===== src/rtl/zipdbg_bridge.sv =====
// zipdbg_bridge: turns host debug commands into Zip CPU debug-port control/data
// wishbone sequences. Optional ack timeout enabled by defining ZIPDBG_TIMEOUT_EN.
module zipdbg_bridge #(
    parameter int TIMEOUT_LG     = 10,
    parameter bit HALT_ON_ACCESS = 1'b1
) (
    input  logic        i_clk,
    input  logic        i_rst,
    input  logic        i_cmd_stb,
    input  logic [1:0]  i_cmd_op,
    input  logic [4:0]  i_cmd_reg,
    input  logic [31:0] i_cmd_data,
    output logic        o_cmd_busy,
    output logic        o_rsp_stb,
    output logic [31:0] o_rsp_data,
    output logic        o_rsp_err,
    output logic        o_dbg_cyc,
    output logic        o_dbg_stb,
    output logic        o_dbg_we,
    output logic        o_dbg_addr,
    output logic [31:0] o_dbg_data,
    input  logic        i_dbg_ack,
    input  logic        i_dbg_stall,
    input  logic [31:0] i_dbg_data
);
    typedef enum logic [2:0] {IDLE, CTL_REQ, CTL_WAIT, DAT_REQ, DAT_WAIT, RESP} state_t;

    state_t      state_q, state_n;
    logic [1:0]  op_q, op_n;
    logic [31:0] wdata_q, wdata_n;
    logic        busy_n, rsp_stb_n, cyc_n, stb_n, we_n, addr_n;
    logic [31:0] rsp_data_n, dbg_data_n;
    logic        in_req, phase_done, timed_out;

    if (TIMEOUT_LG < 2) begin : g_bad_timeout_lg
        $error("TIMEOUT_LG must be at least 2");
    end

    assign in_req     = (state_q == CTL_REQ) || (state_q == DAT_REQ);
    // An ack while the request is still stalled does not complete the phase.
    assign phase_done = i_dbg_ack && !(in_req && i_dbg_stall);

`ifdef ZIPDBG_TIMEOUT_EN
    localparam logic [TIMEOUT_LG-1:0] TMR_LAST = {{(TIMEOUT_LG-1){1'b1}}, 1'b0};

    logic [TIMEOUT_LG-1:0] timer_q;
    logic                  in_bus;

    assign in_bus    = (state_q != IDLE) && (state_q != RESP);
    // Fires on the edge at which the counter would reach all-ones.
    assign timed_out = in_bus && (timer_q == TMR_LAST);

    always_ff @(posedge i_clk) begin
        if (i_rst)
            timer_q <= '0;
        else if ((state_n == CTL_REQ || state_n == DAT_REQ) && state_n != state_q)
            timer_q <= '0;
        else if (in_bus)
            timer_q <= timer_q + 1'b1;
    end

    always_ff @(posedge i_clk) begin
        if (i_rst)
            o_rsp_err <= 1'b0;
        else if (rsp_stb_n)
            o_rsp_err <= timed_out && !phase_done;
    end
`else
    assign timed_out = 1'b0;
    assign o_rsp_err = 1'b0;
`endif

    always_comb begin
        // NOTE: every next-value starts at its held value so no path infers a latch.
        state_n    = state_q;
        op_n       = op_q;
        wdata_n    = wdata_q;
        busy_n     = o_cmd_busy;
        rsp_stb_n  = 1'b0;
        rsp_data_n = o_rsp_data;
        cyc_n      = o_dbg_cyc;
        stb_n      = o_dbg_stb;
        we_n       = o_dbg_we;
        addr_n     = o_dbg_addr;
        dbg_data_n = o_dbg_data;

        case (state_q)
            IDLE: if (i_cmd_stb) begin
                op_n    = i_cmd_op;
                wdata_n = i_cmd_data;
                busy_n  = 1'b1;
                cyc_n   = 1'b1;
                stb_n   = 1'b1;
                addr_n  = 1'b0;
                if (!i_cmd_op[1]) begin
                    state_n    = CTL_REQ;
                    we_n       = 1'b1;
                    dbg_data_n = {21'h0, HALT_ON_ACCESS, 5'h0, i_cmd_reg};
                end else begin
                    state_n    = DAT_REQ;
                    we_n       = i_cmd_op[0];
                    dbg_data_n = i_cmd_data;
                end
            end
            CTL_REQ, CTL_WAIT, DAT_REQ, DAT_WAIT: begin
                if (phase_done) begin
                    if (state_q == CTL_REQ || state_q == CTL_WAIT) begin
                        state_n    = DAT_REQ;
                        stb_n      = 1'b1;
                        addr_n     = 1'b1;
                        we_n       = op_q[0];
                        dbg_data_n = wdata_q;
                    end else begin
                        state_n    = RESP;
                        cyc_n      = 1'b0;
                        stb_n      = 1'b0;
                        rsp_stb_n  = 1'b1;
                        rsp_data_n = o_dbg_we ? 32'h0 : i_dbg_data;
                    end
                end else if (timed_out) begin
                    state_n    = RESP;
                    cyc_n      = 1'b0;
                    stb_n      = 1'b0;
                    rsp_stb_n  = 1'b1;
                    rsp_data_n = 32'h0;
                end else if (in_req && !i_dbg_stall) begin
                    stb_n   = 1'b0;
                    state_n = (state_q == CTL_REQ) ? CTL_WAIT : DAT_WAIT;
                end
            end
            RESP: begin
                state_n = IDLE;
                busy_n  = 1'b0;
            end
            default: state_n = IDLE;
        endcase
    end

    always_ff @(posedge i_clk) begin
        if (i_rst) begin
            state_q    <= IDLE;
            op_q       <= 2'b00;
            wdata_q    <= 32'h0;
            o_cmd_busy <= 1'b0;
            o_rsp_stb  <= 1'b0;
            o_rsp_data <= 32'h0;
            o_dbg_cyc  <= 1'b0;
            o_dbg_stb  <= 1'b0;
            o_dbg_we   <= 1'b0;
            o_dbg_addr <= 1'b0;
            o_dbg_data <= 32'h0;
        end else begin
            state_q    <= state_n;
            op_q       <= op_n;
            wdata_q    <= wdata_n;
            o_cmd_busy <= busy_n;
            o_rsp_stb  <= rsp_stb_n;
            o_rsp_data <= rsp_data_n;
            o_dbg_cyc  <= cyc_n;
            o_dbg_stb  <= stb_n;
            o_dbg_we   <= we_n;
            o_dbg_addr <= addr_n;
            o_dbg_data <= dbg_data_n;
        end
    end
endmodule

===== config.mk =====
export PLATFORM = ihp-sg13g2
export DESIGN_NAME = zipdbg_bridge
export DESIGN_NICKNAME = d
export VERILOG_FILES = /design/src/rtl/zipdbg_bridge.sv
export SDC_FILE = /design/constraint.sdc
export NUM_CORES = 1
export LEC_CHECK = 0
export ABC_AREA = 0
export ABC_CLOCK_PERIOD_IN_PS = 1410
export BUFFER_PORTS_ARGS = -buffer_cell sg13g2_buf_2
export CAP_MARGIN = 30
export CORE_AREA = 20 20 164 167
export CTS_BUF_LIST = sg13g2_buf_8
export DETAILED_ROUTE_END_ITERATION = 8
export DIE_AREA = 0 0 184 187
export GPL_TIMING_DRIVEN = 0
export HOLD_SLACK_MARGIN = 0.1
export PLACE_DENSITY = 0.75
export SLEW_MARGIN = 20
export SYNTH_ARGS = -nofsm -noshare
export SYNTH_HDL_FRONTEND = slang
export SYNTH_SLANG_ARGS = --single-unit

===== constraint.sdc =====
create_clock -name i_clk -period 1.41 [get_ports i_clk]
set_input_delay 0.141 -clock i_clk [delete_from_list [all_inputs] [get_ports i_clk]]
set_output_delay 0.141 -clock i_clk [all_outputs]
set_load 0.03 [all_outputs]

==> impl_metrics.toml, run 1 <==
[run_status]
status = "finished with violations"
violations = "max-fanout violations"

[die]
dieWidth_um = 184
die_y_um = 187
die_area_sq_um = 34400
fp.coreArea_sq_um = 20600
taps = 0
rows = 38
start_util_pct = 49.1
pin_count = 147

[synthesis]
synth_warnings = 1
synth_comb_area_leader = "compound AO/OA/AOI/OAI gates"
synth-simple-area-share_pct = 16.9
synthMuxAreaShare_pct = 0.359
avgSynthCellArea_sq_um = 16.7
synth.distinct_cells = 33
synth_commonest_cells = "dfrbpq_1 (106), nand2_1 (95), a21oi_1 (78)"
synth_top_area_share_pct = 51.4
synthTopCellsByArea = "dfrbpq_1 (51%), a21oi_1 (7.0%), nand2_1 (6.8%)"
synth-compound-area-share_pct = 18.8
ys_seq_elements = 106
seq_area_frac_synth_pct = 51.4
synth_xor_area_share_pct = 0.144
yosys.cell_count.top_type = "dfrbpq_1"
syn_area_sq_um = 10100
synth_area_leader_cell = "dfrbpq_1"
synth-main-ff-cell = "dfrbpq_1"
syn_inst = 605

[cells_and_area]
antennaDiodeCount = 0
finalNetCount = 1044
seq_area_sq_um = 5200
final_cell_area_sq_um = 13800
drive_gt1_share_pct = 24.0
multiInputGateArea_sq_um = 3660
finish.utilization_pct = 67.1
synthToLayoutAreaGrowth_pct = 36.7
n_fill_cell = 1023

[global_routing]
grt_pass1_vias = 5571
antenna_found_initial = 0
grt.overflow.total = 0
grt_pass1_wl_mm = 37.2
track_usage_pct = 9.59
grt_max_degree = 17

[timing]
hold_viol = 0
setup_viol = 0
maxSlewViolCount = 0
drv_fanout = 1
finalCritPeriodShare_pct = 96.8
timing.fmax_mhz = 732
layout_min_cycle_time_ns = 1.37
fin_skew_ns = 0.00586
tightest_slew_ns = 0.228
relSlewSlack_pct = 90.9

[detailed_routing]
drc = 0
antenna_left = 0
first_pass_iters = 4
drtIter0Drc = 271
drt-total-wl_mm = 24.9
viasPerCell = 5.67
vias = 5511
avgRoutedWirePerCell_um = 25.6

[setup_path]
end_kind = "register"
startpoint_type = "primary input"
timing.critical_path.max_delay_family = "buffers and inverters"
max_stage_delay_ns = 0.38
worstReg2RegStart = "state_q[1]"
path_cells = "dlygate4sd3_1, buf_8, nor2b_2, and3_2, nor2_2, buf_8, buf_8, buf_8, buf_8, a221oi_1"
cp_slowest_cell = "dlygate4sd3_1"
arrival_ns = 1.45
required_ns = 1.50
crit_top_cell = "buf_8"
critPathLaunch = "i_dbg_ack"
worstSetupPathType = "primary input to register"
path_buf_inv = 6
cp_max_fo = 8

[placed_design]
placed_area_sq_um = 12500
gp_congestion = 0.546
detailed_place_hpwl_mm = 19.6
numPortBuffers = 142

[pwr]
cellPowerDensity_nw_per_um2 = 557
p_leak_nw = 516
ir_drop_v = 0.0107

[cts]
cts.clk_slew.worst_paths_ns = 0.03
insertion_delay_ns = 0.24
cts_tree = "built"
clock-root-buffer = "buf_8"
clockBufferDepth = 2
cts_buffers = 17
cts.htree.levels = 4
cts_sinks = 106

[worst_hold_path]
hp-start = "i_dbg_data[16]"
hold_path_class = "primary input to register"

[flow_run]
cap_violations = 0
[registers in the layout, summed over array words and instances (netlist names), 3 cells and up]
register    flops
o_dbg_data     32
o_rsp_data     32
state_q         3
wdata_q        32
[stage by stage]
stage          worst slack [ns]  hold slack (ns)  std cells  power (mW)  setup TNS, ns
3_3_place_gp              0.209            0.287        852        5.83              0
2_1_floorplan             0.324            0.247        710        5.43              0
6_report                 0.0445            0.150        972        7.70              0
3_5_place_dp             -0.358            0.293        905        5.94          -8.53
5_1_grt                -0.00452            0.130        972        7.97       -0.00898
4_1_cts                  0.0169            0.134        967        7.67              0
[worst paths after layout]
kind / cells after the start / slack [ns] / end
worst max register to register: 9 / 0.05 / o_dbg_data[12]
worst max-delay path: 10 / 0.04 / o_dbg_data[13]
worst min register to register: 2 / 0.30 / wdata_q[2]
worst min-delay path: 4 / 0.15 / o_rsp_data[16]
[per-layer routing]
metal	vias up	share of wire (%)	GRT usage, %	routed length, um
Metal3	184	43	14.7	10700
Metal5	-	0.0080	0	2
Metal4	2	4.2	0.363	1040
Metal1	2810	-	-	-
Metal2	2515	53	24.7	13100
[cell type report]
cell class	count	area share (%)
Sequential cell	106	37.6
Clock inverter	6	0.236
Buffer	64	6.47
Clock buffer	17	2.90
Timing Repair Buffer	239	18.0
Inverter	67	2.64
Multi-Input combinational cell	366	26.5
Tie cell	107	5.62
[power breakdown]
group / internal (mW) / switching, mW
clock: 0.892 / 0.741
sequential: 4.40 / 0.0858
combinational: 0.735 / 0.847
total: 6.03 / 1.67
[what timing repair did]
action,4_1_cts,5_1_grt
hold endpoints to repair,59,0
hold buffers,34,0
setup buffers,5,5
endpoints found under the setup margin,82,53
gates resized for setup,30,22
pin swaps,7,10
[layout by cell type (no fill, tap or decap), types with 2 or more instances in the layout]
cell	instances
a21o_1	5
inv_1	73
dlygate4sd3_1	34
buf_1	62
nor3_1	5
and3_1	6
nor2_1	5
and2_1	3
buf_8	35
and2_2	2
buf_2	161
or4_1	37
o21ai_1	37
dfrbpq_2	2
buf_4	25
buf_16	3
dfrbpq_1	104
tiehi	106
a21oi_1	78
nand3_1	9
a221oi_1	33
mux2_1	2
nor2b_1	11
nand2_1	95
nor2b_2	2
a22oi_1	28
[kinds of logic after synthesis]
family | Yosys count
AO/OA/AOI/OAI | 182
XOR/XNOR | 1
buffers and inverters | 131
flip-flops | 106
multiplexers | 2
other | 2
AND/OR/NAND/NOR | 181
[worst reg2reg max path, stage by stage (launching register included)]
cell and delay, ns:
dfrbpq_2 0.21, buf_8 0.08, buf_4 0.11, mux2_1 0.19
nand2_1 0.07, buf_8 0.10, buf_4 0.09, buf_4 0.11
a22oi_1 0.11, a221oi_1 0.15
Power figures use the tool's default switching activity.
==> run 2: changes to the inputs <==
Settings changed: CORE_AREA 20 20 164 167 to 20 20 138 199, DIE_AREA 0 0 184 187 to 0 0 158 219.
==> impl_metrics.toml, run 2 (same netlist as run 1, synthesis figures left out) <==
[die]
die_y_um = 219
fp.coreArea_sq_um = 20400
dieWidth_um = 158
die_area_sq_um = 34600
pin_count = 147
rows = 46
taps = 0
start_util_pct = 49.5

[cells_and_area]
largest_registers = "o_dbg_data (32), o_rsp_data (32), wdata_q (32)"
instances_no_fill = 972
final_cell_mix = "buf_2 (160), tiehi (106), dfrbpq_1 (104), nand2_1 (95), a21oi_1 (76)"
antennaDiodeCount = 0
drive_gt1_share_pct = 23.9
synthToLayoutAreaGrowth_pct = 36.6
finalNetCount = 1044
layout_commonest_cell = "buf_2"

[timing]
fin_skew_ns = 0.00413
relSlewSlack_pct = 89.4
timing.fmax_mhz = 746
setup_viol = 0
maxSlewViolCount = 0
finalCritPeriodShare_pct = 95.1
tightest_slew_ns = 0.266
hold_viol = 0
drv_fanout = 1
layout_min_cycle_time_ns = 1.34

[placed_design]
dp.cells = 905
detailed_place_hpwl_mm = 21.7
gp_congestion = 0.556
numPortBuffers = 142

[cts]
clockBufferDepth = 2
cts_buffers = 17
cts.htree.levels = 4
cts.clk_slew.worst_paths_ns = 0.03
cts_tree = "built"
cts_sinks = 106
insertion_delay_ns = 0.23
clock-root-buffer = "buf_8"

[pwr]
ir_drop_v = 0.00785
cellPowerDensity_nw_per_um2 = 559
p_total_mw = 7.72
p_leak_nw = 511

[setup_path]
arrival_ns = 1.43
required_ns = 1.50
cp_max_fo = 8
startpoint_type = "register"
end_kind = "register"
worstSetupPathType = "register to register"

[detailed_routing]
vias = 5732
drt-total-wl_mm = 26.7
antenna_left = 0
viasPerCell = 5.90
drc = 0
wl_metal4_mm = 2.21
wl_metal2_mm = 14.4
wl_metal3_mm = 10.0
first_pass_iters = 4
maxUsedRoutingLayer = "Metal5"
drtIter0Drc = 386
avgRoutedWirePerCell_um = 27.4

[global_routing]
antenna_found_initial = 0
track_usage_pct = 10.2
grt_max_degree = 17
grt_pass1_wl_mm = 39.1
grt.overflow.total = 0
grt_pass1_vias = 5571

[worst_hold_path]
hold_path_class = "primary input to register"

[run_status]
violations = "max-fanout violations"
status = "finished with violations"

[flow_run]
cap_violations = 0
-- run 2: critical path, stage by stage (launching register included) --
cell and delay, ns:
dfrbpq_2 0.21, buf_16 0.08, buf_8 0.08, nor2b_2 0.08
buf_2 0.10, nand3_1 0.06, buf_4 0.12, buf_4 0.11
buf_4 0.13, a22oi_1 0.08, a221oi_1 0.15
-- run 2: path summary, 6_finish.rpt --
kind	from	end	slack (ns)	depth (start not counted)
worst max-delay path	state_q[0]	o_dbg_data[16]	0.07	10
worst min-delay path	i_cmd_data[17]	wdata_q[17]	0.12	3
worst max register to register	state_q[0]	o_dbg_data[16]	0.07	10
worst min register to register	wdata_q[2]	wdata_q[2]	0.30	2
-- run 2: layer usage --
metal   vias to the layer above  track usage, %
Metal1                     2809               -
Metal4                        7           0.866
Metal3                      302            13.5
Metal5                        -               0
Metal2                     2614            28.2
-- run 2: stage by stage --
step | TNS [ns] | instance area, sq um | utilization [%] | hold WS (ns) | worst slack (ns)
6_report | 0 | 13800 | 67.6 | 0.125 | 0.0692
3_3_place_gp | 0 | 12200 | 59.5 | 0.286 | 0.206
4_1_cts | 0 | 13700 | 66.9 | 0.109 | 0.000690
3_5_place_dp | -15.71 | 12500 | 61.4 | 0.291 | -0.403
5_1_grt | -0.105 | 13800 | 67.6 | 0.114 | -0.0264
2_1_floorplan | 0 | 10900 | - | 0.247 | 0.324
-- run 2: what timing repair did --
action / 4_1_cts / 5_1_grt
hold endpoints to repair: 55 / 0
pin swaps: 6 / 15
endpoints found under the setup margin: 89 / 58
resized for setup: 35 / 18
setup buffers: 4 / 8
cloned: 0 / 0
hold buffers: 33 / 0
-- run 2: power breakdown --
part,internal (mW),switching [mW]
combinational,0.737,0.870
clock,0.892,0.738
sequential,4.40,0.0852
-- run 2: area by class of cell --
type / instances / area [sq um]
Timing Repair Buffer: 240 / 2490
Clock buffer: 17 / 401
Sequential cell: 106 / 5200
Tie cell: 107 / 777
Buffer: 63 / 880
Fill cell: 982 / 6630
Clock inverter: 6 / 32.7
Inverter: 67 / 365
Multi-Input combinational cell: 366 / 3680
==> run 3: changes to the inputs <==
Settings changed: PLACE_DENSITY 0.75 to 0.85.
==> impl_metrics.toml, run 3 (same netlist as run 1, synthesis figures left out) <==
[cells_and_area]
largest_registers = "o_dbg_data (32), o_rsp_data (32), wdata_q (32)"
finish.utilization_pct = 67.5
drive_gt1_share_pct = 23.8
final_cell_mix = "buf_2 (160), tiehi (106), dfrbpq_1 (104), nand2_1 (95), a21oi_1 (76)"
finalNetCount = 1046
layout_commonest_cell = "buf_2"
synthToLayoutAreaGrowth_pct = 36.5
antennaDiodeCount = 0
final_cell_area_sq_um = 13800

[worst_hold_path]
hold_path_class = "primary input to register"
hold-path-endpoint = "o_rsp_data[9]"
whs_path_depth = 4
hp-start = "i_dbg_data[9]"

[placed_design]
placed_area_sq_um = 12500
detailed_place_hpwl_mm = 20.0
numPortBuffers = 142
gp_congestion = 0.533
dp_slack_ns = -0.377

[timing]
drv_fanout = 1
layout_min_cycle_time_ns = 1.35
hold_viol = 0
relSlewSlack_pct = 90.5
setup_ws_ns = 0.0634
tightest_slew_ns = 0.238
timing.fmax_mhz = 743
fin_skew_ns = 0.00398
maxSlewViolCount = 0
finalCritPeriodShare_pct = 95.5
setup_viol = 0
hold_ws_ns = 0.152

[cts]
cts_buffers = 17
cts_tree = "built"
cts_sinks = 106
clock-root-buffer = "buf_8"
clockBufferDepth = 2
insertion_delay_ns = 0.23
cts.clk_slew.worst_paths_ns = 0.03
cts.htree.levels = 4

[global_routing]
track_usage_pct = 9.97
grt.overflow.total = 0
grt_pass1_wl_mm = 38.4
antenna_found_initial = 0
grt_max_degree = 17
grt_pass1_vias = 5420

[detailed_routing]
antenna_left = 0
viasPerCell = 5.72
vias = 5575
drt-total-wl_mm = 25.7
first_pass_iters = 5
drtIter0Drc = 373
drc = 0
avgRoutedWirePerCell_um = 26.3

[setup_path]
end_kind = "register"
required_ns = 1.50
r2r-end = "o_dbg_data[26]"
r2r_setup_slack_ns = 0.08
worstReg2RegStart = "state_q[1]"
worstSetupPathType = "primary input to register"
ff2ff_path_depth = 10
cp_max_fo = 8
startpoint_type = "primary input"
arrival_ns = 1.44

[pwr]
ir_drop_v = 0.0102
cellPowerDensity_nw_per_um2 = 559
p_leak_nw = 504

[die]
die_y_um = 219
rows = 46
pin_count = 147
taps = 0
start_util_pct = 49.5
fp.coreArea_sq_um = 20400
dieWidth_um = 158
die_area_sq_um = 34600

[flow_run]
cap_violations = 0

[run_status]
status = "finished with violations"
violations = "max-fanout violations"
[run 3: cell type report]
type	instances	area, sq um
fill	1015	6640
buffer	63	871
sequential	106	5200
multi-input combinational	366	3680
inverter	67	365
clock inverter	6	32.7
tie	107	777
clock buffer	17	401
timing repair buffer	242	2480
[run 3: power by group]
group / total, mW / internal (mW) / switching [mW]
sequential: 4.48 / 4.40 / 0.0835
clock: 1.65 / 0.893 / 0.761
combinational: 1.58 / 0.727 / 0.854
[run 3: per-stage QoR]
stage	total power, mW	cells	setup TNS [ns]
after floorplan	5.43	710	0
after global placement	5.85	852	0
after detailed placement	5.94	905	-14.48
after CTS	7.68	967	0
after global routing	7.99	974	-0.00222
final	7.72	974	0
[run 3: worst max path at each step]
stage | from | to | slack (ns) | cells past startpoint
2_1_floorplan | state_q[0] | o_rsp_data[5] | 0.32 | 8
3_3_place_gp | state_q[0] | o_dbg_data[11] | 0.19 | 7
3_5_place_dp | state_q[0] | o_dbg_data[11] | -0.38 | 10
4_1_cts | state_q[0] | o_dbg_data[11] | 0.005 | 10
5_1_grt | state_q[0] | o_dbg_data[11] | -0.002 | 10
6_report | i_dbg_ack | o_dbg_data[15] | 0.06 | 10
[run 3: critical path: stages]
cell and delay [ns]:
dlygate4sd3_1 0.39, buf_8 0.10, nor2b_2 0.08, buf_1 0.08
nand3_1 0.05, buf_4 0.12, buf_4 0.11, buf_2 0.13
a22oi_1 0.09, a221oi_1 0.15
[run 3: per-layer routing]
layer / routed length, um / global-route usage (%)
Metal2: 14100 / 27.5
Metal3: 10200 / 13.6
Metal4: 1290 / 0.116
Metal5: 0 / 0
[run 3: repair_timing]
item	CTS	global route
setup buffers	5	8
pin swaps	5	12
setup endpoints to repair	87	59
hold endpoints to repair	58	0
resized for setup	27	22
hold buffers	34	0
